The PDK used here is IHP SG13G2 with a modified .lib file: the timing, capacitance and power values were changed, while the .lef, .gds and wire RC files are unchanged. All results below are for the modified .lib, and differ from what the original PDK gives.

**config.mk**
```make
export PLATFORM = ihp-sg13g2
export DESIGN_NAME = iob_plic_src_cond
export DESIGN_NICKNAME = d
export VERILOG_FILES = /design/src/rtl/iob_plic_src_cond_pkg.sv /design/src/rtl/iob_plic_src_filter.sv /design/src/rtl/iob_plic_src_cond.sv
export SDC_FILE = /design/constraint.sdc
export NUM_CORES = 1
export LEC_CHECK = 0
export BUFFER_PORTS_ARGS = -buffer_cell sg13g2_buf_1
export CAP_MARGIN = 40
export CORE_MARGIN = 20
export CORE_UTILIZATION = 50
export DETAILED_ROUTE_END_ITERATION = 10
export GPL_TIMING_DRIVEN = 0
export LIB_FILES = /design/modified/sg13g2_stdcell_typ_1p20V_25C.lib
export PLACE_DENSITY = 0.72
export RECOVER_POWER = 50
export SETUP_SLACK_MARGIN = 0.3
export SYNTH_ARGS = -nofsm -noshare
export SYNTH_HDL_FRONTEND = slang
export SYNTH_SLANG_ARGS = --single-unit
```
**constraint.sdc**
```tcl
create_clock -name clk_i -period 3.38 [get_ports clk_i]
set_input_delay 0.338 -clock clk_i [delete_from_list [all_inputs] [get_ports clk_i]]
set_output_delay 0.338 -clock clk_i [all_outputs]
set_load 0.01 [all_outputs]
```
**src/rtl/iob_plic_src_cond_pkg.sv**
```systemverilog
// Shared types and constants for the PLIC interrupt-source conditioner.
package iob_plic_src_cond_pkg;

  // Encoding keeps src (bit 1) and busy (bit 0 ^ bit 1) cheap to decode.
  typedef enum logic [1:0] {
    ST_LOW    = 2'b00,
    ST_RISE_Q = 2'b01,
    ST_HIGH   = 2'b11,
    ST_FALL_Q = 2'b10
  } filt_state_e;

  localparam int GLITCH_W = 8;

endpackage

```
**src/rtl/iob_plic_src_filter.sv**
```systemverilog
// One interrupt line: synchronizer, polarity fix, glitch-qualification FSM.
// Optional glitch counter enabled by IOB_PLIC_SRC_COND_GLITCHCNT_EN.
module iob_plic_src_filter
  import iob_plic_src_cond_pkg::*;
#(
  parameter int SYNC_STAGES = 2,
  parameter int FILT_W      = 8
) (
  input  logic                clk_i,
  input  logic                arst_i,
  input  logic                irq_i,
  input  logic                pol_i,
  input  logic [FILT_W-1:0]   filt_len_i,
`ifdef IOB_PLIC_SRC_COND_GLITCHCNT_EN
  input  logic                glitch_clr_i,
  output logic [GLITCH_W-1:0] glitch_cnt_o,
`endif
  output logic                src_o,
  output logic                qual_d_o
);

  logic [SYNC_STAGES-1:0] sync_q, sync_d;
  filt_state_e            state_q, state_d;
  logic [FILT_W-1:0]      cnt_q, cnt_d;
  logic                   src_q, src_d;
  logic                   s;
  logic                   glitch;

  assign sync_d = {sync_q[SYNC_STAGES-2:0], irq_i};
  assign s      = sync_q[SYNC_STAGES-1] ^ pol_i;

  always_comb begin
    state_d = state_q;
    cnt_d   = cnt_q;
    glitch  = 1'b0;
    case (state_q)
      ST_LOW: begin
        if (s) begin
          if (filt_len_i == '0) begin
            state_d = ST_HIGH;
          end else begin
            state_d = ST_RISE_Q;
            cnt_d   = FILT_W'(1);
          end
        end
      end
      ST_RISE_Q: begin
        if (!s) begin
          state_d = ST_LOW;
          glitch  = 1'b1;
        end else if (cnt_q >= filt_len_i) begin
          state_d = ST_HIGH;
        end else begin
          cnt_d = cnt_q + FILT_W'(1);
        end
      end
      ST_HIGH: begin
        if (!s) begin
          if (filt_len_i == '0) begin
            state_d = ST_LOW;
          end else begin
            state_d = ST_FALL_Q;
            cnt_d   = FILT_W'(1);
          end
        end
      end
      ST_FALL_Q: begin
        if (s) begin
          state_d = ST_HIGH;
          glitch  = 1'b1;
        end else if (cnt_q >= filt_len_i) begin
          state_d = ST_LOW;
        end else begin
          cnt_d = cnt_q + FILT_W'(1);
        end
      end
      default: state_d = ST_LOW;
    endcase
  end

  // Output is registered from the next state so it moves with the FSM.
  assign src_d    = (state_d == ST_HIGH) || (state_d == ST_FALL_Q);
  assign qual_d_o = (state_d == ST_RISE_Q) || (state_d == ST_FALL_Q);

  always_ff @(posedge clk_i or posedge arst_i) begin
    if (arst_i) begin
      sync_q  <= '0;
      state_q <= ST_LOW;
      cnt_q   <= '0;
      src_q   <= 1'b0;
    end else begin
      sync_q  <= sync_d;
      state_q <= state_d;
      cnt_q   <= cnt_d;
      src_q   <= src_d;
    end
  end

  assign src_o = src_q;

`ifdef IOB_PLIC_SRC_COND_GLITCHCNT_EN
  logic [GLITCH_W-1:0] gcnt_q, gcnt_d;

  // Clear takes priority over a same-cycle increment; count saturates.
  always_comb begin
    gcnt_d = gcnt_q;
    if (glitch_clr_i) begin
      gcnt_d = '0;
    end else if (glitch && (gcnt_q != '1)) begin
      gcnt_d = gcnt_q + GLITCH_W'(1);
    end
  end

  always_ff @(posedge clk_i or posedge arst_i) begin
    if (arst_i) begin
      gcnt_q <= '0;
    end else begin
      gcnt_q <= gcnt_d;
    end
  end

  assign glitch_cnt_o = gcnt_q;
`else
  logic unused_glitch;
  assign unused_glitch = glitch;
`endif

endmodule

```
**src/rtl/iob_plic_src_cond.sv**
```systemverilog
// Interrupt-source conditioner feeding the PLIC src input: sync, polarity, filter.
// Optional per-line glitch counters enabled by IOB_PLIC_SRC_COND_GLITCHCNT_EN.
module iob_plic_src_cond
  import iob_plic_src_cond_pkg::*;
#(
  parameter int SOURCES     = 8,
  parameter int SYNC_STAGES = 2,
  parameter int FILT_W      = 8
) (
  input  logic                         clk_i,
  input  logic                         arst_i,
  input  logic [SOURCES-1:0]           irq_ext_i,
  input  logic [SOURCES-1:0]           pol_i,
  input  logic [FILT_W-1:0]            filt_len_i,
`ifdef IOB_PLIC_SRC_COND_GLITCHCNT_EN
  input  logic                         glitch_clr_i,
  output logic [SOURCES*GLITCH_W-1:0]  glitch_cnt_o,
`endif
  output logic [SOURCES-1:0]           src_o,
  output logic                         busy_o
);

  logic [SOURCES-1:0] qual_d;
  logic               busy_q, busy_d;

  for (genvar n = 0; n < SOURCES; n++) begin : g_line
    iob_plic_src_filter #(
      .SYNC_STAGES (SYNC_STAGES),
      .FILT_W      (FILT_W)
    ) u_filter (
      .clk_i        (clk_i),
      .arst_i       (arst_i),
      .irq_i        (irq_ext_i[n]),
      .pol_i        (pol_i[n]),
      .filt_len_i   (filt_len_i),
`ifdef IOB_PLIC_SRC_COND_GLITCHCNT_EN
      .glitch_clr_i (glitch_clr_i),
      .glitch_cnt_o (glitch_cnt_o[n*GLITCH_W +: GLITCH_W]),
`endif
      .src_o        (src_o[n]),
      .qual_d_o     (qual_d[n])
    );
  end

  // Registered from next-state flags so busy_o lines up with the line FSMs.
  assign busy_d = |qual_d;

  always_ff @(posedge clk_i or posedge arst_i) begin
    if (arst_i) begin
      busy_q <= 1'b0;
    end else begin
      busy_q <= busy_d;
    end
  end

  assign busy_o = busy_q;

endmodule

```
**ihp-sg13g2_excerpts/config.mk**
```make
# Some lines of ihp-sg13g2/config.mk
# The design's config.mk overrides what is set with ?=.
export DONT_USE_CELLS += \
sg13g2_lgcp_1 \
sg13g2_sighold \
sg13g2_slgcp_1 \
sg13g2_dfrbp_2
export CORE_MARGIN ?= 17.5
export PLACE_DENSITY ?= 0.65
export MIN_ROUTING_LAYER    ?= Metal2
export MAX_ROUTING_LAYER    ?= Metal5
```
**ihp-sg13g2_excerpts/tech.lef**
```lef
# Some lines of ihp-sg13g2/lef/sg13g2_tech.lef
LAYER Metal2
  TYPE ROUTING ;
  DIRECTION VERTICAL ;
  PITCH 0.48 ;
  WIDTH 0.20 ;
END Metal2
LAYER Metal3
  TYPE ROUTING ;
  DIRECTION HORIZONTAL ;
  PITCH 0.42 ;
  WIDTH 0.20 ;
END Metal3
LAYER Metal4
  TYPE ROUTING ;
  DIRECTION VERTICAL ;
  PITCH 0.48 ;
  WIDTH 0.20 ;
END Metal4
LAYER Metal5
  TYPE ROUTING ;
  DIRECTION HORIZONTAL ;
  PITCH 0.42 ;
  WIDTH 0.20 ;
END Metal5
# Some lines of ihp-sg13g2/lef/sg13g2_stdcell.lef
SITE CoreSite
  CLASS CORE ;
  SIZE 0.48 BY 3.78 ;
END CoreSite
```
**ihp-sg13g2_excerpts/setRC.tcl**
```tcl
# Some lines of ihp-sg13g2/setRC.tcl
# Resistance in kohm and capacitance in pF, per um of wire. Final timing uses extracted values instead.
set_layer_rc -layer Metal2 -resistance 2.53519E-03 -capacitance 1.69121E-04
set_layer_rc -layer Metal3 -resistance 1.54329E-03 -capacitance 1.82832E-04
set_layer_rc -layer Metal4 -resistance 6.31424E-04 -capacitance 1.66454E-04
set_layer_rc -layer Metal5 -resistance 6.84051E-04 -capacitance 8.57431E-05
set_wire_rc -signal -resistance 2.07259E-03 -capacitance 1.73072E-04
set_wire_rc -clock -resistance 2.48603E-03 -capacitance 1.44812E-04
```
**ihp-sg13g2_excerpts/modified/cells.lib**
```liberty
/* Modified .lib (not the original IHP SG13G2 values) */
/* An excerpt, not the whole library; the values are the modified ones that the flow read. Cells:
   for some kinds of gate, the type with the most instances after synthesis of the first run. Some
   cells of the worst setup path after layout of the first run are included. Delay tables are given
   for some arcs of that path, cut to the rows and columns near its slews and loads. Where several
   tables fit an arc's edges, the slowest sets its delay; tables that set no delay on this path are
   left out. Further tables are examples, with their first few index points only. Everything else is
   left out. */
/* /design/modified/sg13g2_stdcell_typ_1p20V_25C.lib (modified) */
library (sg13g2_stdcell_typ_1p20V_25C) {
  delay_model : table_lookup;
  capacitive_load_unit (1,pf);
  leakage_power_unit : "1pW";
  time_unit : "1ns";
  voltage_unit : "1V";
  nom_voltage : 1.2;
  power_lut_template (POWER_7x7ds1) {
    variable_1 : input_transition_time;
    variable_2 : total_output_net_capacitance;
  }
  lu_table_template (TIMING_DELAY_7x7ds1) {
    variable_1 : input_net_transition;
    variable_2 : total_output_net_capacitance;
  }
  power_lut_template (passive_POWER_7x1ds1) {
    variable_1 : input_transition_time;
  }
  cell (sg13g2_a21oi_1) {
    area : 9.072;
    cell_leakage_power : 240.402;
    pin (Y) {
      direction : "output";
      function : "!((A1*A2)+B1)";
      timing () {
        related_pin : "B1";
        timing_sense : negative_unate;
        timing_type : combinational;
        when : "(A1 * !A2)";
        cell_fall (TIMING_DELAY_7x7ds1) {
          index_1 ("0.174, 0.3294, 0.6408");
          index_2 ("0.0234, 0.039, 0.0648");
          values ( \
            "0.151919, 0.195301, 0.257811", \
            "0.202621, 0.258187, 0.334144", \
            "0.276957, 0.352771, 0.452807" \
          );
        }
      }
    }
    pin (A1) {
      direction : "input";
      capacitance : 0.00437018;
    }
    pin (A2) {
      direction : "input";
      capacitance : 0.00442176;
    }
    pin (B1) {
      direction : "input";
      capacitance : 0.00417352;
    }
  }
  cell (sg13g2_and2_1) {
    area : 9.072;
    cell_leakage_power : 304.118;
    pin (X) {
      direction : "output";
      function : "(A*B)";
      timing () {
        related_pin : "B";
        timing_sense : positive_unate;
        timing_type : combinational;
        cell_rise (TIMING_DELAY_7x7ds1) {
          index_1 ("0.174, 0.3294");
          index_2 ("0.0234, 0.039, 0.0648");
          values ( \
            "0.240176, 0.294367, 0.38337", \
            "0.281006, 0.335101, 0.424051" \
          );
        }
      }
    }
    pin (A) {
      direction : "input";
      capacitance : 0.00348331;
    }
    pin (B) {
      direction : "input";
      capacitance : 0.00347448;
    }
  }
  cell (sg13g2_buf_1) {
    area : 7.2576;
    cell_leakage_power : 161.063;
    pin (X) {
      direction : "output";
      function : "A";
    }
    pin (A) {
      direction : "input";
      capacitance : 0.002535;
    }
  }
  cell (sg13g2_buf_4) {
    area : 14.5152;
    pin (X) {
      direction : "output";
      function : "A";
      timing () {
        related_pin : "A";
        timing_sense : positive_unate;
        timing_type : combinational;
        cell_rise (TIMING_DELAY_7x7ds1) {
          index_1 ("0.174, 0.3294");
          index_2 ("0.001, 0.0936");
          values ( \
            "0.198897, 0.309868", \
            "0.260422, 0.378906" \
          );
        }
      }
    }
    pin (A) {
      direction : "input";
      capacitance : 0.00414641;
    }
  }
  cell (sg13g2_dfrbpq_1) {
    area : 48.9888;
    cell_leakage_power : 653.46;
    pin (Q) {
      direction : "output";
      function : "IQ";
      timing () {
        related_pin : "CLK";
        timing_sense : non_unate;
        timing_type : rising_edge;
        cell_rise (TIMING_DELAY_7x7ds1) {
          index_1 ("0.0186, 0.0966, 0.174");
          index_2 ("0.001, 0.0234, 0.039");
          values ( \
            "0.212584, 0.301316, 0.360226", \
            "0.263681, 0.353195, 0.412262", \
            "0.298591, 0.38794, 0.446993" \
          );
        }
      }
    }
    pin (CLK) {
      direction : "input";
      capacitance : 0.00293586;
      internal_power () {
        rise_power (passive_POWER_7x1ds1) {
          index_1 ("0.0186, 0.0966, 0.174");
          values ( \
            "0.0123724, 0.0119398, 0.0119693" \
          );
        }
      }
    }
    pin (D) {
      direction : "input";
      capacitance : 0.0015048;
    }
    pin (RESET_B) {
      direction : "input";
      capacitance : 0.00539186;
    }
    ff (IQ,IQN) {
      clear : "RESET_B'";
      clocked_on : "CLK";
      next_state : "D";
    }
  }
  cell (sg13g2_inv_1) {
    area : 5.4432;
    cell_leakage_power : 144.277;
    pin (Y) {
      direction : "output";
      function : "!(A)";
      timing () {
        related_pin : "A";
        timing_sense : negative_unate;
        timing_type : combinational;
        cell_fall (TIMING_DELAY_7x7ds1) {
          index_1 ("0.0966, 0.174, 0.3294");
          index_2 ("0.001, 0.0234, 0.039");
          values ( \
            "0.0555579, 0.16499, 0.217675", \
            "0.0705695, 0.212653, 0.274641", \
            "0.0895553, 0.283976, 0.363941" \
          );
        }
      }
    }
    pin (A) {
      direction : "input";
      capacitance : 0.00358431;
    }
  }
  cell (sg13g2_mux2_1) {
    area : 18.144;
    cell_leakage_power : 357.192;
    pin (X) {
      direction : "output";
      function : "(!S*A0)+(S*A1)";
      timing () {
        related_pin : "A0";
        timing_sense : positive_unate;
        timing_type : combinational;
        cell_rise (TIMING_DELAY_7x7ds1) {
          index_1 ("0.0186, 0.0966, 0.174");
          index_2 ("0.001, 0.0234");
          values ( \
            "0.0964255, 0.182619", \
            "0.13977, 0.226369", \
            "0.169266, 0.256955" \
          );
        }
      }
    }
    pin (A0) {
      direction : "input";
      capacitance : 0.00291958;
    }
    pin (A1) {
      direction : "input";
      capacitance : 0.00302884;
    }
    pin (S) {
      direction : "input";
      capacitance : 0.00530283;
    }
  }
  cell (sg13g2_nand2_1) {
    area : 7.2576;
    cell_leakage_power : 155.179;
    pin (Y) {
      direction : "output";
      function : "!(A*B)";
    }
    pin (A) {
      direction : "input";
      capacitance : 0.00346312;
    }
    pin (B) {
      direction : "input";
      capacitance : 0.00357374;
    }
  }
  cell (sg13g2_nand4_1) {
    area : 10.8864;
    pin (Y) {
      direction : "output";
      function : "!(A*B*C*D)";
      timing () {
        related_pin : "C";
        timing_sense : negative_unate;
        timing_type : combinational;
        cell_fall (TIMING_DELAY_7x7ds1) {
          index_1 ("0.0966, 0.174, 0.3294");
          index_2 ("0.001, 0.0234");
          values ( \
            "0.134195, 0.367491", \
            "0.157137, 0.400858", \
            "0.191023, 0.460788" \
          );
        }
      }
    }
    pin (A) {
      direction : "input";
      capacitance : 0.00344524;
    }
    pin (B) {
      direction : "input";
      capacitance : 0.00361241;
    }
    pin (C) {
      direction : "input";
      capacitance : 0.00363488;
    }
    pin (D) {
      direction : "input";
      capacitance : 0.00359921;
    }
  }
  cell (sg13g2_nor2_1) {
    area : 7.2576;
    cell_leakage_power : 167.505;
    pin (Y) {
      direction : "output";
      function : "!(A+B)";
      internal_power () {
        related_pin : "B";
        rise_power (POWER_7x7ds1) {
          index_1 ("0.0186, 0.0966, 0.174");
          index_2 ("0.001, 0.0234");
          values ( \
            "0.00167468, 0.00198792", \
            "0.00161214, 0.00179802", \
            "0.00172767, 0.00178143" \
          );
        }
      }
    }
    pin (A) {
      direction : "input";
      capacitance : 0.00337515;
    }
    pin (B) {
      direction : "input";
      capacitance : 0.00324016;
    }
  }
  cell (sg13g2_nor4_2) {
    area : 21.7728;
    pin (Y) {
      direction : "output";
      function : "!(A+B+C+D)";
      timing () {
        related_pin : "D";
        timing_sense : negative_unate;
        timing_type : combinational;
        cell_rise (TIMING_DELAY_7x7ds1) {
          index_1 ("0.174, 0.3294");
          index_2 ("0.001, 0.0468");
          values ( \
            "0.0981454, 0.369266", \
            "0.121644, 0.423367" \
          );
        }
      }
    }
    pin (A) {
      direction : "input";
      capacitance : 0.00639236;
    }
    pin (B) {
      direction : "input";
      capacitance : 0.00634605;
    }
    pin (C) {
      direction : "input";
      capacitance : 0.00629599;
    }
    pin (D) {
      direction : "input";
      capacitance : 0.00614271;
    }
  }
  cell (sg13g2_o21ai_1) {
    area : 9.072;
    cell_leakage_power : 197.558;
    pin (Y) {
      direction : "output";
      function : "!((A1+A2)*B1)";
      timing () {
        related_pin : "A1";
        timing_sense : negative_unate;
        timing_type : combinational;
        cell_rise (TIMING_DELAY_7x7ds1) {
          index_1 ("0.0186, 0.0966");
          index_2 ("0.001, 0.0234");
          values ( \
            "0.0655047, 0.219154", \
            "0.0934413, 0.250911" \
          );
        }
      }
      internal_power () {
        related_pin : "B1";
        rise_power (POWER_7x7ds1) {
          index_1 ("0.0186, 0.0966, 0.174");
          index_2 ("0.001, 0.0234");
          values ( \
            "0.00193328, 0.00251954", \
            "0.0017582, 0.0022501", \
            "0.00192746, 0.00208497" \
          );
        }
      }
    }
    pin (A1) {
      direction : "input";
      capacitance : 0.00431558;
    }
    pin (A2) {
      direction : "input";
      capacitance : 0.00427597;
    }
    pin (B1) {
      direction : "input";
      capacitance : 0.00410833;
    }
  }
  cell (sg13g2_or2_1) {
    area : 9.072;
    cell_leakage_power : 199.917;
    pin (X) {
      direction : "output";
      function : "(A+B)";
      timing () {
        related_pin : "A";
        timing_sense : positive_unate;
        timing_type : combinational;
        cell_rise (TIMING_DELAY_7x7ds1) {
          index_1 ("0.0186, 0.0966, 0.174");
          index_2 ("0.001, 0.0234");
          values ( \
            "0.0563667, 0.122341", \
            "0.0935304, 0.160028", \
            "0.117497, 0.184864" \
          );
        }
      }
    }
    pin (A) {
      direction : "input";
      capacitance : 0.00308594;
    }
    pin (B) {
      direction : "input";
      capacitance : 0.0028714;
    }
  }
  cell (sg13g2_xnor2_1) {
    area : 14.5152;
    cell_leakage_power : 342.79;
    pin (Y) {
      direction : "output";
      function : "!(A^B)";
      timing () {
        related_pin : "A";
        timing_sense : non_unate;
        timing_type : combinational;
        cell_rise (TIMING_DELAY_7x7ds1) {
          index_1 ("0.0186, 0.0966, 0.174");
          index_2 ("0.001, 0.0234, 0.039");
          values ( \
            "0.0543961, 0.186415, 0.276347", \
            "0.0819378, 0.218583, 0.308879", \
            "0.0990472, 0.246367, 0.337443" \
          );
        }
      }
    }
    pin (A) {
      direction : "input";
      capacitance : 0.00657749;
    }
    pin (B) {
      direction : "input";
      capacitance : 0.00595332;
    }
  }
}
```
Results with the modified .lib:
Yosys cells after proc, flatten, opt, wreduce, memory -nomap -nowiden:

Index checks and enable logic that the tools add are counted.
Widths: inputs -> output; s select.

* add/sub/neg operators: 8
* magnitude comparators: 8
* eq/ne operators: 80
* multiplexer cells: 114
* bitwise gates (word level): 8
* reductions and logical operators: 34

Operators with widths (number)
* $mux 8: 48
* $pmux 8 s4: 8
* $mux 2: 50
* $add 8x1->8 const B: 8
* $eq 2x2->1 const B: 32
* $ge 8x8->1: 8
* $pmux 2 s4: 8
* $eq 2x1->1 const B: 16
* $ne 2x1->1 const B: 16
* $ne 2x2->1 const B: 16
* $reduce_and 4->1: 8
* $logic_not 2->1: 8
* $logic_or 1x1->1: 16
* $logic_not 8->1: 1
* $reduce_or 8->1: 1
* $xor 1x1->1: 8

* register bits after elaboration: 105
* input bits: 26

Longest topological paths before layout:

Gate-level depths: netlist of the first run.

* depth in word-level cells: 7
* mapped depth: 11

Cells and area by module:

A second synthesis of the first run with hierarchy kept.

* cells, all modules: 857
* area, all modules: 12613.1 sq um

Modules (own cells, without submodules)
* iob_plic_src_filter at g_line[0].u_filter ...: instances 6, cells each 106, area an instance 1574.8 sq um, sequential area each 587.9 sq um
* iob_plic_src_filter at g_line[7].u_filter: instances 1, cells each 106, area an instance 1538.5 sq um, sequential area each 587.9 sq um
* iob_plic_src_filter at g_line[6].u_filter: instances 1, cells each 110, area an instance 1520.4 sq um, sequential area each 587.9 sq um
* iob_plic_src_cond: instances 1, cells each 5, area an instance 105.2 sq um, sequential area each 49.0 sq um

Worst setup path before layout of the first run:

OpenSTA, ideal clock, no wires.

* kind: input to register
* start point: input port filt_len_i[0]
* end point: register g_line[7].u_filter.cnt_q[7]
* library setup time: 0.176 ns
* data arrival time: 1.890 ns
* required time: 3.204 ns
* path slack: 1.313 ns
* cell stages on the path: 10
* path through: buf_16 > nand2b_2 > a221oi_1 > a221oi_1 > nand3b_1 > a221oi_1 > nand4_1 > nor2_2 > nand2_2 > a21oi_1

* cells in the longest elaborated chain, start to end: 4
* elaborated cells on any way between the ends: 9

Ends and longest elaborated chain
* start, declared: line iob_plic_src_cond.sv:14 `input logic [FILT_W-1:0] filt_len_i,`
* $ge 8x8->1 / $logic_not 8->1 (equally long branches)
* $mux 8
* $mux 8 (on tied branches)
* $pmux 8 s4 (*)
* end signal, assigned: line iob_plic_src_filter.sv:94 `cnt_q <= cnt_d;`
* end, declared: line iob_plic_src_filter.sv:24 `logic [FILT_W-1:0] cnt_q, cnt_d;`

Mark *: on every way between the ends. The rest lies on a longest branch, timed or not. The select of a mux whose other input is x is not followed.
A chain may end at the register's enable or synchronous reset.

Worst setup path after layout of the first run:

* start point: input port filt_len_i[3]
* end point: register busy_q (netlist: busy_o)

* cells in the longest elaborated chain, start to end: 7
* elaborated cells on any way between the ends: 92

Ends and longest elaborated chain
* $ge 8x8->1 / $logic_not 8->1 (equally long branches)
* $mux 2 (on tied branches) (2 in a row)
* $pmux 2 s4: line iob_plic_src_filter.sv:36 `case (state_q)`
* $eq 2x1->1 / $eq 2x2->1 (equally long branches): line iob_plic_src_filter.sv:83 `assign qual_d_o = (state_d == ST_RISE_Q) || (state_d == ST_FALL_Q);`
* $logic_or 1x1->1: line iob_plic_src_filter.sv:83
* $reduce_or 8->1 (*): line iob_plic_src_cond.sv:46 `assign busy_d = |qual_d;`
* net busy_d: line iob_plic_src_cond.sv:24 `logic busy_q, busy_d;`
* end signal, assigned: line iob_plic_src_cond.sv:52 `busy_q <= busy_d;`
* end, declared: line iob_plic_src_cond.sv:24

The timed path passes the listed nets; every way through them passes the cells marked *.

The excerpt's cells in the synthesized netlist of the first run:

Instances and area
* dfrbpq_1: number 97, area 4751.9 sq um
* nor2_1: number 88, area 638.7 sq um
* o21ai_1: number 71, area 644.1 sq um
* inv_1: number 54, area 293.9 sq um
* nand2_1: number 52, area 377.4 sq um
* a21oi_1: number 39, area 353.8 sq um
* xnor2_1: number 28, area 406.4 sq um
* buf_1: number 28, area 203.2 sq um
* and2_1: number 16, area 145.2 sq um
* nand4_1: number 11, area 119.8 sq um
* mux2_1: number 10, area 181.4 sq um
* buf_4: number 6, area 87.1 sq um
* or2_1: number 6, area 54.4 sq um
* nor4_2: number 1, area 21.8 sq um
* types not in the excerpt (23): number 234, area 2624.6 sq um
* total: number 741, area 10903.7 sq um

Worst setup path after layout of the first run, arc by arc:

Extracted parasitics: loads include the wires, and delays are computed at the effective capacitance, not at the whole load.

* kind: input to register
* input arrival: 0.3380 ns

Arcs
* buf_1: pins A->X, edge in and out fall->fall, input wire delay 0.0001 ns, input transition 0.0002 ns, load capacitance 0.0172 pF, cell delay 0.1184 ns
* buf_4: pins A->X, edge in and out fall->fall, input wire delay 0.0003 ns, input transition 0.0855 ns, load capacitance 0.0256 pF, cell delay 0.1563 ns
* buf_1: pins A->X, edge in and out fall->fall, input wire delay 0.0004 ns, input transition 0.0490 ns, load capacitance 0.0596 pF, cell delay 0.2822 ns
* nor4_2: pins D->Y, edge in and out fall->rise, input wire delay 0.0004 ns, input transition 0.2632 ns, load capacitance 0.0180 pF, cell delay 0.2188 ns
* and2_1: pins B->X, edge in and out rise->rise, input wire delay 0.0003 ns, input transition 0.2128 ns, load capacitance 0.0372 pF, cell delay 0.2980 ns
* buf_4: pins A->X, edge in and out rise->rise, input wire delay 0.0008 ns, input transition 0.1974 ns, load capacitance 0.0358 pF, cell delay 0.2498 ns
* buf_2: pins A->X, edge in and out rise->rise, input wire delay 0.0002 ns, input transition 0.0796 ns, load capacitance 0.0693 pF, cell delay 0.2608 ns
* a21oi_1: pins B1->Y, edge in and out rise->fall, input wire delay 0.0018 ns, input transition 0.2056 ns, load capacitance 0.0462 pF, cell delay 0.2256 ns
* nor3_2: pins C->Y, edge in and out fall->rise, input wire delay 0.0005 ns, input transition 0.2687 ns, load capacitance 0.0307 pF, cell delay 0.2446 ns
* inv_1: pins A->Y, edge in and out rise->fall, input wire delay 0.0005 ns, input transition 0.2340 ns, load capacitance 0.0108 pF, cell delay 0.1487 ns
* nor4_1: pins B->Y, edge in and out fall->rise, input wire delay 0.0002 ns, input transition 0.1091 ns, load capacitance 0.0152 pF, cell delay 0.2907 ns
* nand4_1: pins C->Y, edge in and out rise->fall, input wire delay 0.0003 ns, input transition 0.2866 ns, load capacitance 0.0039 pF, cell delay 0.2153 ns

* data arrival time: 3.0531 ns
* required time: 3.6462 ns
* path slack: 0.5931 ns

Results with the modified .lib:
==> results of run 1 <==
## what timing repair did
action	in CTS	in global routing
gates resized for setup	1	2
setup endpoints to repair	1	2
hold buffers	8	0
endpoints found under the hold margin	8	0
## report_power, final
part           switching, mW  internal (mW)
clock                  0.381          0.849
sequential             0.136           2.05
combinational          0.598          0.346
## cell usage after synthesis, types with 5 or more instances
library cell and count:
a22oi_1 22, a221oi_1 26, o21ai_1 71, nor4_1 13, nor2b_1 27, nand3_1 34
nand3b_1 8, buf_1 28, xor2_1 5, nor3_1 20, and2_1 16, dfrbpq_1 97
buf_8 5, nand2b_1 30, xnor2_1 28, a21o_1 12, or2_1 6, mux2_1 10
a21oi_1 39, nand2_1 52, buf_2 8, nor2_1 88, nand4_1 11, inv_1 54
buf_4 6
## worst register-to-register path: stages (launching register included)
cell and delay, ps:
dfrbpq_1 240, buf_2 110, buf_1 250, and2_1 190, o21ai_1 100, a221oi_1 200, or4_1 160, nand3_1 220
nor2b_1 130, buf_2 110, buf_1 240, nor3_2 150, buf_2 260, nand4_1 170
## routing by layer
layer	vias to the layer above	wire, microns	track usage
Metal5	-	21	0
Metal4	4	1250	0.005549
Metal3	170	8989	0.1211
Metal2	2491	11650	0.2218
Metal1	2827	-	-
## path summary, 6_finish.rpt
kind | startpoint | to | slack (ps) | cells after the start
max in group asynchronous | arst_i | g_line[3].u_filter.cnt_q[5] | 1970 | 5
min in group asynchronous | arst_i | g_line[6].u_filter.src_o | 570 | 3
worst max register to register | g_line[6].u_filter.cnt_q[1] | busy_o | 660 | 13
worst min-delay path | pol_i[2] | g_line[2].u_filter.state_q[0] | 220 | 2
worst min register to register | g_line[7].u_filter.sync_q[0] | g_line[7].u_filter.sync_q[1] | 270 | 0
worst max-delay path | filt_len_i[3] | busy_o | 590 | 12
## cell type report
type	count	share of cell area
Timing Repair Buffer	73	0.04885
Clock buffer	32	0.07138
Sequential cell	97	0.3831
Buffer	48	0.04242
Multi-Input combinational cell	539	0.4281
Inverter	57	0.02618
## logic make-up after synthesis
family | after synthesis
buffers and inverters | 105
AO/OA/AOI/OAI | 170
multiplexers | 10
AND/OR/NAND/NOR | 326
flip-flops | 97
XOR/XNOR | 33
## state kept, by name, summed over array words and instances (netlist names)
signal and cells:
g_line.u_filter.src_o 8, g_line.u_filter.sync_q 16, g_line.u_filter.cnt_q 64, g_line.u_filter.state_q 8
busy_o 1
## placed cells by master (no fill, tap or decap), types with 16 or more instances in the layout
cell type and instances:
nor2_1 88, dfrbpq_1 97, xnor2_1 28, a22oi_1 22, buf_2 25, nand2b_1 30
nor3_1 20, buf_1 91, a221oi_1 26, o21ai_1 71, nor2b_1 27, and2_1 16
nand2_1 52, buf_16 17, inv_1 55, nand3_1 34, a21oi_1 39
## stage by stage
| stage | power, mW | setup slack, ps | TNS, ps | utilization | instances |
|---|---|---|---|---|---|
| 6_report | 4.358 | 593.1 | 0 | 0.5861 | 846 |
| 5_1_grt | 4.539 | 406.5 | 0 | 0.5861 | 846 |
| 4_1_cts | 4.370 | 465.8 | 0 | 0.5856 | 846 |
| 3_5_place_dp | 3.130 | -261.4 | -1681 | 0.5375 | 806 |
| 3_3_place_gp | 3.064 | 531.0 | 0 | 0.5249 | 769 |
| 2_1_floorplan | 2.900 | 1313 | 0 | - | 741 |
==> results.md, run 1 <==
* Status: finished with violations
* Failing checks: fanout limit
* Slowest cell on the critical path: and2_1
* Max clock buf depth at 2
* Cell Area, Placed at around 11,000 sq um
* Area Overhead vs Synth at 13.76%
* CTS tree: built
* Die ar. at 35,220 sq um
* Xor/xnor share of the synthesized area at 0.04393
* Worst EP required at 3650 ps
* H-tree depth at 4
* Worst-path maximum fanout at 8
* Die height at ~190 microns
* CP cell instances: buf_1 > buf_4 > buf_1 > nor4_2 > and2_1 > buf_4 > buf_2 > a21oi_1 > nor3_2 > inv_1 > nor4_1 > nand4_1
* Clk slew on worst S/H paths at 50 ps
* Leading area contributor after synthesis: dfrbpq_1
* DR iter-0 viols at ~400
* Final setup vio count at 0
* Pin count of the biggest net entering global routing at 17
* Residual DRC at 0
* Max-slew violations at 0
* Worst skew pair latency at approximately 470 ps
* Total GRT Usage at 0.08397
* Row Count at 38
* Tap Cells at 0
* Mapped Nets at ~770
* Vias per cell at between 6 and 7
* GPL Wtd Cong at 0.4986
* Setup Buffers After CTS at 0
* Worst Setup End Kind: register
* Mapped cell area at 10,900 sq um
* Via count at 5,492
* Root buffer cell: buf_8
* WL/cell at 25.90 microns
* Post-synth top flop: dfrbpq_1
* Routed wire length at roughly 22,000 microns
* Clk_skew at 5.442 ps
* Final ANT Viol Nets at 0
* Max-fanout violation count at 1
* Fin crit period at between 2000 and 3000 ps
* CTS buffer count at 17
* Class of the worst hold path: input port to register
* Final instance area at 12,410 sq um
* CP bufs+invs at 6
* Post-synthesis simple-gate area fraction at 0.2634
* Initial antenna violation count at 0
* Syn Inst Count at 741
* Synth area leaders: dfrbpq_1 (44%), o21ai_1 (5.9%), nor2_1 (5.9%)
* Diodes inserted at 0
* CTS sink count at 97
* Worst path max stage delay at 300 ps
* Largest family of logic cells by synthesized area: simple AND/OR/NAND/NOR gates
* IO Count at 35
* Vias in the first global route at 5,286
* Mux contribution to synthesized area at 0.01664
* Hold_ws at 219.5 ps
* Leak pwr at 1076 nW
* Initial core utilization at 0.5152
* Dpl hpwl at 16,700 microns
* Max Cap Violations at 0
* Tightest Pin Transition at 473.1 ps
* Synth top area share at 0.4358
* Fillers at 1,130
* Sequential element share of the synthesized area at 0.4358
* Worst vdd ir at 13.70 mV
* Hold Violations, Final at 0
* Port Buffers at 28
* Die width at 187.7 microns
* Syn Area/Cell at 14.72 sq um
* Final period util at 0.8245
* Layout Nets at about 860
* CP Class: input port to register
* CORE AREA at 21,170 sq um
* Multi-input gate area at 5311 sq um
* Slew HR at 0.8113
* Delay-heaviest family, CP: simple AND/OR/NAND/NOR gates
* Power Dens Cells at 351.3 nW/um^2
* Storage cell area at 4752 sq um
* Distinct cells, synth at 37
* First-pass GRT wire length at about 35,000 microns
* Fmax at between 300 and 400 MHz
* Worst path arrival time at a little over 3000 ps
* Yosys warns at 1
* Layout cell share with drive strength beyond 1 at 0.07683
* Compound-cell area share of the yosys netlist at 0.1620
* Drt first pass iters at 4
* GRT Residual Overflow at 0
* #FFs+latches synth at 97
* RSZ-0062 raised after global routing: false
* Crit path launch type: input port
Note: power is estimated with default switching activity, not from simulation.
==> run 2: changes to the inputs <==
--- a/config.mk
+++ b/config.mk
@@ -12,7 +12,7 @@
 export DETAILED_ROUTE_END_ITERATION = 10
 export GPL_TIMING_DRIVEN = 0
 export LIB_FILES = /design/modified/sg13g2_stdcell_typ_1p20V_25C.lib
-export PLACE_DENSITY = 0.72
+export PLACE_DENSITY = 0.69
 export RECOVER_POWER = 50
 export SETUP_SLACK_MARGIN = 0.3
 export SYNTH_ARGS = -nofsm -noshare
==> constraint.sdc (replaced) <==
create_clock -name clk_i -period 2.85 [get_ports clk_i]
set_input_delay 0.285 -clock clk_i [delete_from_list [all_inputs] [get_ports clk_i]]
set_output_delay 0.285 -clock clk_i [all_outputs]
set_load 0.01 [all_outputs]
Results with the modified .lib:
==> run 2 against run 1 <==
Compared with the run above:
- the run still ends with fanout limit unresolved
- total power is 19% higher
- clock skew is 1.8 ps lower
- sequential share of layout area is 0.21 points lower
- final cell count is 0.47% higher
- setup slack worse by 130 ps
- hold slack worse by 69 ps
- critical endpoint unchanged
- highest routed layer unchanged
==> results.md, run 2 (same netlist as run 1, synthesis figures left out) <==
* Status: finished with violations (unchanged)
* Failing checks: fanout limit (unchanged)
* Hold Violations, Final at 0 (unchanged)
* Hold EP: g_line[2].u_filter.state_q[0] (unchanged)
* Dpl hpwl at 16,180 microns (was 16,700 microns)
* Max Cap Violations at 0 (unchanged)
* Max FFs per register at 64 (unchanged)
* CTS sink count at 97 (unchanged)
* Tightest Pin Transition at 465.3 ps (was 473.1 ps)
* Vias in the first global route at 5,270 (was 5,286)
* Fin crit period at 2388 ps
* Critical R2R Launch: g_line[6].u_filter.cnt_q[1] (unchanged)
* CP bufs+invs at 5 (was 6)
* Top cell by count, worst path: buf_2
* Worst reg2reg endpoint: busy_o (unchanged)
* Routed wire length at 21,540 microns (was 21,910 microns)
* Initial antenna violation count at 0 (unchanged)
* Final setup vio count at 0 (unchanged)
* WL/cell at 25.34 microns (was 25.90 microns)
* Layout Nets at 863 (was 859)
* Residual DRC at 0 (unchanged)
* Fmax at 418.7 MHz
* Die height at 187.7 microns (unchanged)
* Layout cell share with drive strength beyond 1 at 0.08941 (was 0.07683)
* CP Class: register to register (was input port to register)
* Cell Area, Placed at 11,380 sq um (unchanged)
* Pin count of the biggest net entering global routing at 17 (unchanged)
* Row Count at 38 (unchanged)
* Power Dens Cells at 415.4 nW/um^2 (was 351.3 nW/um^2)
* Area Overhead vs Synth at 14.38% (was 13.76%)
* GRT Residual Overflow at 0 (unchanged)
* Worst EP required at 3120 ps (was 3650 ps)
* Worst skew pair latency at 470 ps (about the same)
* Via count at 5,519 (was 5,492)
* Worst R2R Path Depth at 13 (unchanged)
* Commonest non-fill, non-tap cell in the layout: dfrbpq_1 (unchanged)
* Diodes inserted at 0 (unchanged)
* Total GRT Usage at 0.08311 (was 0.08397)
* Worst Hold Path Cells at 2 (unchanged)
* Worst path arrival time at 2660 ps (was 3050 ps)
* Slowest cell on the critical path: dfrbpq_1 (was and2_1)
* Delay-heaviest family, CP: simple AND/OR/NAND/NOR gates (unchanged)
* RSZ-0062 raised after global routing: true (was false)
* CTS tree: built (unchanged)
* Final instance area at 12,470 sq um (was 12,410 sq um)
* Tap Cells at 0 (unchanged)
* Worst vdd ir at 8.190 mV (was 13.70 mV)
* GPL Wtd Cong at 0.4925 (was 0.4986)
* Most frequent cells in the layout: dfrbpq_1 (97), nor2_1 (88), buf_1 (87) (was dfrbpq_1 (97), buf_1 (91), nor2_1 (88))
* CTS buffer count at 17 (unchanged)
* CP cell instances: buf_2 > buf_2 > and2_1 > o21ai_1 > a221oi_1 > or4_1 > nand3_1 > nor2b_1 > buf_2 > buf_2 > nor3_2 > buf_8 > nand4_1 (was buf_1 > buf_4 > buf_1 > nor4_2 > and2_1 > buf_4 > buf_2 > a21oi_1 > nor3_2 > inv_1 > nor4_1 > nand4_1)
* H-tree depth at 4 (unchanged)
* Vias per cell at 6.493 (was 6.492)
* Clk_skew at 3.599 ps (was 5.442 ps)
* Drt first pass iters at 4 (unchanged)
* Max-slew violations at 0 (unchanged)
* Die ar. at 35,220 sq um (unchanged)
* Clk slew on worst S/H paths at 50 ps (about the same)
* Root buffer cell: buf_8 (unchanged)
* Port Buffers at 28 (unchanged)
* Max-fanout violation count at 1 (unchanged)
* Leak pwr at 1073 nW (was 1076 nW)
* Biggest regs: g_line.u_filter.cnt_q (64), g_line.u_filter.sync_q (16) (unchanged)
* Die width at 187.7 microns (unchanged)
* Final ANT Viol Nets at 0 (unchanged)
* CORE AREA at 21,170 sq um (unchanged)
* Worst min-delay path startpoint: pol_i[2] (unchanged)
* Class of the worst hold path: input port to register (unchanged)
* IO Count at 35 (unchanged)
* Final Total Pwr at 5.181 mW (was 4.358 mW)
* Worst-path maximum fanout at 8 (unchanged)
* DR iter-0 viols at 334 (was 402)
* Worst path max stage delay at 250 ps (was 300 ps)
* Initial core utilization at 0.5152 (unchanged)
* Crit path launch type: register (was input port)
* Worst Setup End Kind: register (unchanged)
* Slew HR at 0.8144 (was 0.8113)
* Final period util at 0.8379
* Register with the most flip-flops: g_line.u_filter.cnt_q (unchanged)
* Flop2flop setup slack at 460 ps (was 660 ps)
* First-pass GRT wire length at 34,500 microns (was 34,540 microns)
* Max clock buf depth at 2 (unchanged)
## run 2: cell types whose count changed in the layout (fill, tap and decap cells not counted), sizes merged
cell  before  now
buf      145  149
## run 2: layer usage
metal / global-route usage / wire [microns] / vias up
Metal4: 0.002648 / 1005 / 2
Metal1: - / - / 2825
Metal5: 0 / 29 / -
Metal2: 0.2151 / 11340 / 2530
Metal3: 0.1254 / 9165 / 162
## run 2: power by group
group	internal (mW)	switching (mW)
clock	1.01	0.459
combinational	0.423	0.698
sequential	2.43	0.164
total	3.86	1.32
## run 2: area by class of cell
class                      count  area, sq um
buffer                        48        526.2
clock buffer                  32        885.4
fill                        1131         8695
inverter                      57        326.6
multi-input combinational    539         5318
sequential                    97         4752
timing repair buffer          77        664.1
## run 2: through the flow
step,setup TNS (ps),hold WS (ps),instances,worst slack [ps],utilization
finish,0,151.0,850,461.9,0.5892
global route,0,136.5,850,253.4,0.5892
floorplan,0,252.5,741,836.5,-
global placement,0,253.0,769,59.95,0.5249
CTS,0,118.0,847,351.8,0.5873
detailed placement,-13810,253.5,806,-674.8,0.5375
## run 2: worst max path at each step
stage / startpoint / endpoint / slack (ps) / cells after the start
6_report: g_line[6].u_filter.cnt_q[1] / busy_o / 460 / 13
3_3_place_gp: filt_len_i[3] / busy_o / 60 / 10
5_1_grt: g_line[6].u_filter.cnt_q[1] / busy_o / 250 / 13
3_5_place_dp: filt_len_i[3] / busy_o / -670 / 12
2_1_floorplan: filt_len_i[0] / g_line[7].u_filter.cnt_q[7] / 840 / 10
4_1_cts: g_line[6].u_filter.cnt_q[1] / busy_o / 350 / 13
## run 2: worst reg2reg max path: stages, from the launching register on
cell and delay (ps):
dfrbpq_1 250, buf_2 110, buf_2 180, and2_1 150, o21ai_1 100, a221oi_1 210
or4_1 160, nand3_1 150, nor2b_1 110, buf_2 110, buf_2 190, nor3_2 160
buf_8 180, nand4_1 130
## run 2: timing repair
| action | 4_1_cts | 5_1_grt |
|---|---|---|
| hold buffers | 8 | 0 |
| pin swaps | 1 | 2 |
| gates resized for setup | 9 | 5 |
| endpoints found under the setup margin | 34 | 19 |
| hold endpoints to repair | 8 | 0 |
| setup buffers | 1 | 3 |
==> run 3: changes to the inputs <==
--- a/config.mk
+++ b/config.mk
@@ -5,6 +5,7 @@
 export SDC_FILE = /design/constraint.sdc
 export NUM_CORES = 1
 export LEC_CHECK = 0
+export ABC_AREA = 1
 export BUFFER_PORTS_ARGS = -buffer_cell sg13g2_buf_1
 export CAP_MARGIN = 40
 export CORE_MARGIN = 20
==> constraint.sdc (replaced) <==
create_clock -name clk_i -period 2.25 [get_ports clk_i]
set_input_delay 0.225 -clock clk_i [delete_from_list [all_inputs] [get_ports clk_i]]
set_output_delay 0.225 -clock clk_i [all_outputs]
set_load 0.01 [all_outputs]
Results with the modified .lib:
==> run 3 against run 2 <==
Compared with the run above:
- the run still ends with fanout limit unresolved
- setup slack worse by 150 ps
- clock power up 27%
- global-route usage up 0.12 points
- synthesized area up 2.9%
- final cell count up 16%
- register-to-register slack worse by 150 ps
- largest power group unchanged
==> results.md, run 3 <==
* Die width at 189.8 microns (was 187.7 microns)
* Max Cap Violations at 0 (unchanged)
* Failing checks: fanout limit (unchanged)
* Synth area leaders: dfrbpq_1 (42%), nor2_1 (13%), inv_1 (7.6%) (was dfrbpq_1 (44%), o21ai_1 (5.9%), nor2_1 (5.9%))
* Final core utilization at 0.6433 (was 0.5892)
* GPL Wtd Cong at 0.4911 (was 0.4925)
* Via count at 5,733 (was 5,519)
* Tightest Pin Transition at 383.3 ps (was 465.3 ps)
* Residual DRC at 0 (unchanged)
* Max-fanout violation count at 1 (unchanged)
* Crit path launch type: register (unchanged)
* Worst path max stage delay at 300 ps (was 250 ps)
* Syn Inst Count at 840 (was 741)
* Fin crit period at 1933 ps (was 2388 ps)
* Final setup vio count at 0 (unchanged)
* Initial antenna violation count at 0 (unchanged)
* CTS tree: built (unchanged)
* Area Overhead vs Synth at 22.93% (was 14.38%)
* First-pass GRT wire length at 35,120 microns (was 34,500 microns)
* Sequential share of power at 0.447 (was 0.500)
* Final period util at 0.8592 (was 0.8379)
* Worst Setup End Kind: register (unchanged)
* #FFs+latches synth at 97 (unchanged)
* Compound-cell area share of the yosys netlist at 0.1194 (was 0.1620)
* Leading area contributor after synthesis: dfrbpq_1 (unchanged)
* Commonest non-fill, non-tap cell in the layout: nor2_1 (was dfrbpq_1)
* Register with the most flip-flops: g_line.u_filter.cnt_q (unchanged)
* Diodes inserted at 0 (unchanged)
* Class of the worst hold path: input port to register (unchanged)
* Syn Area/Cell at 13.36 sq um (was 14.72 sq um)
* DR iter-0 viols at 381 (was 334)
* Combinational share of power at 0.308 (was 0.216)
* Xor/xnor share of the synthesized area at 0.03235 (was 0.04393)
* Root buffer cell: buf_8 (unchanged)
* Pin count of the biggest net entering global routing at 17 (unchanged)
* Hold Violations, Final at 0 (unchanged)
* Row Count at 38 (unchanged)
* Max-slew violations at 0 (unchanged)
* Sw frac at 0.2880 (was 0.2549)
* Most common cell in the netlist: nor2_1 (was dfrbpq_1)
* CTS sink count at 97 (unchanged)
* Final TNS setup at 0 ps (unchanged)
* RSZ-0062 raised after global routing: true (unchanged)
* CORE AREA at 21,440 sq um (was 21,170 sq um)
* Yosys warns at 1 (unchanged)
* CP cell instances: inv_2 > a21oi_1 > nor2b_1 > nor2b_1 > nor2b_1 > nor2b_1 > nor2b_1 > nor2b_1 > nor2b_1 > nor2b_2 > nor4_2 > or2_1 > buf_8 > buf_16 > buf_16 > nor2_2 > a21oi_2 > inv_2 (was buf_2 > buf_2 > and2_1 > o21ai_1 > a221oi_1 > or4_1 > nand3_1 > nor2b_1 > buf_2 > buf_2 > nor3_2 > buf_8 > nand4_1)
* Fmax at 517.3 MHz (was 418.7 MHz)
* Sequential element share of the synthesized area at 0.4236 (was 0.4358)
* H-tree depth at 4 (unchanged)
* Layout Nets at 997 (was 863)
* Status: finished with violations (unchanged)
* Post-synth top flop: dfrbpq_1 (unchanged)
* Tap Cells at 0 (unchanged)
* Max FFs per register at 64 (unchanged)
* Synth top area share at 0.4236 (was 0.4358)
* Final ANT Viol Nets at 0 (unchanged)
* DP Cell Count at 905 (was 806)
* Die ar. at 36,020 sq um (was 35,220 sq um)
* Cell Area, Placed at 11,690 sq um (was 11,380 sq um)
* WL/cell at 23.16 microns (was 25.34 microns)
* Distinct cells, synth at 32 (was 37)
* Final Total Pwr at 7.621 mW (was 5.181 mW)
* Mux contribution to synthesized area at 0 (was 0.01664)
* Layout cell share with drive strength beyond 1 at 0.2175 (was 0.08941)
* Clk_skew at 3.038 ps (was 3.599 ps)
* Mapped Nets at 866 (was 767)
* Clk slew on worst S/H paths at 50 ps (about the same)
* Final instance area at 13,790 sq um (was 12,470 sq um)
* Delay-heaviest family, CP: simple AND/OR/NAND/NOR gates (unchanged)
* Top post-synthesis cells by count: nor2_1 (205), inv_1 (157), dfrbpq_1 (97) (was dfrbpq_1 (97), nor2_1 (88), o21ai_1 (71))
* Worst vdd ir at 6.062 mV (was 8.190 mV)
* Initial core utilization at 0.5233 (was 0.5152)
* Worst skew pair latency at 470 ps (about the same)
* IO Count at 35 (unchanged)
* Worst EP required at 2570 ps (was 3120 ps)
* Die height at 189.8 microns (was 187.7 microns)
* Vias per cell at 5.826 (was 6.493)
* Routed wire length at 22,790 microns (was 21,540 microns)
* Largest family of logic cells by synthesized area: simple AND/OR/NAND/NOR gates (unchanged)
* Mapped cell area at 11,220 sq um (was 10,900 sq um)
* Finished Layout Cells at 984 (was 850)
* Slowest cell on the critical path: dfrbpq_1 (unchanged)
* Most frequent cells in the layout: nor2_1 (184), inv_1 (136), buf_1 (83) (was dfrbpq_1 (97), nor2_1 (88), buf_1 (87))
* Sw power at 2.195 mW (was 1.321 mW)
* Worst-path maximum fanout at 8 (unchanged)
* Power Dens Cells at 552.5 nW/um^2 (was 415.4 nW/um^2)
* Post-synthesis simple-gate area fraction at 0.2908 (was 0.2634)
* Slew HR at 0.8471 (was 0.8144)
* Port Buffers at 28 (unchanged)
* Biggest regs: g_line.u_filter.cnt_q (64), g_line.u_filter.sync_q (16) (unchanged)
* Dpl hpwl at 16,030 microns (was 16,180 microns)
* GRT Residual Overflow at 0 (unchanged)
* Leak pwr at 1004 nW (was 1073 nW)
* CP bufs+invs at 5 (unchanged)
* Max clock buf depth at 2 (unchanged)
* Drt first pass iters at 5 (was 4)
* Vias in the first global route at 5,427 (was 5,270)
* Worst path arrival time at 2250 ps (was 2660 ps)
* Top cell by count, worst path: nor2b_1 (was buf_2)
* Fillers at 1,090 (was 1,131)
* CP Class: register to register (unchanged)
* P_int at 5.425 mW (was 3.859 mW)
* Total GRT Usage at 0.08434 (was 0.08311)
* CTS buffer count at 17 (unchanged)
* Fraction of power consumed by the clock network at 0.244 (was 0.283)
run 3: changes by cell type after synthesis, moves of 18 or more:
cell,previous run,this run
nor2b_1,27,59
a221oi_1,26,0
nand2_1,52,30
nand2b_1,30,4
nor2_1,88,205
nor3_1,20,65
inv_1,54,157
a21oi_2,0,18
nand3_1,34,2
o21ai_1,71,33
run 3: cell families (layout without fill, tap and decap cells):
family	after synthesis	count (layout)
and+or+nand+nor	396	396
buffers and inverters	193	337
DFF	97	97
AOI/OAI and AO/OA	129	129
xor gates and xnor gates	25	25
run 3: power groups by stage:
stage / Clock [mW] / Combinational [mW] / Sequential, mW
floorplan: 0 / 1.36 / 3.35
global placement: 0 / 1.66 / 3.40
detailed placement: 0 / 1.78 / 3.40
CTS: 1.89 / 1.94 / 3.37
global route: 1.96 / 2.57 / 3.44
finish: 1.86 / 2.35 / 3.41
run 3: timing repair:
| action | 4_1_cts | 5_1_grt |
|---|---|---|
| hold buffers | 11 | 0 |
| pin swaps | 7 | 23 |
| setup buffers | 7 | 29 |
| endpoints found under the setup margin | 66 | 51 |
| endpoints found under the hold margin | 11 | 0 |
| gates resized for setup | 65 | 100 |
run 3: through the flow:
step           hold WS, ps  setup WS, ps
2_1_floorplan        252.5         401.1
5_1_grt              3.921         173.1
3_3_place_gp         252.8        -272.2
4_1_cts              1.842         304.1
6_report             28.91         316.9
3_5_place_dp         253.5         -1468
run 3: worst reg2reg max path, stage by stage (launching register included):
cell and delay, ps:
dfrbpq_1 300, inv_2 90, a21oi_1 90, nor2b_1 120, nor2b_1 50, nor2b_1 60
nor2b_1 50, nor2b_1 60, nor2b_1 50, nor2b_1 90, nor2b_2 70, nor4_2 140
or2_1 120, buf_8 120, buf_16 110, buf_16 110, nor2_2 40, a21oi_2 80
inv_2 40
run 3: worst paths after layout:
path                                               from                       endpoint  slack, ps  cells past startpoint
setup reg to reg            g_line[1].u_filter.cnt_q[3]    g_line[1].u_filter.cnt_q[7]        320                     18
hold / removal                                 pol_i[2]  g_line[2].u_filter.state_q[0]         30                      2
max in group asynchronous                        arst_i    g_line[4].u_filter.cnt_q[0]        680                      6
setup / recovery            g_line[1].u_filter.cnt_q[3]    g_line[1].u_filter.cnt_q[7]        320                     18
min in group asynchronous                        arst_i       g_line[5].u_filter.src_o        590                      4
hold reg to reg            g_line[5].u_filter.sync_q[0]   g_line[5].u_filter.sync_q[1]        270                      0
run 3: area by class of cell:
cell class | count | area [sq um] | share of cell area
inverters | 168 | 1098 | 0.07958
flip-flops and latches | 97 | 4783 | 0.3468
clock buffers | 32 | 885.4 | 0.06419
multi-input cells | 550 | 5209 | 0.3777
repair buffers | 112 | 1319 | 0.09563
plain buffers | 25 | 499.0 | 0.03617
run 3: per-layer routing:
metal / vias to the layer above / track usage / wire length, microns
Metal1: 2996 / - / -
Metal2: 2557 / 0.2221 / 12460
Metal3: 176 / 0.1263 / 9265
Metal4: 4 / 0 / 1016
Metal5: - / 0 / 46
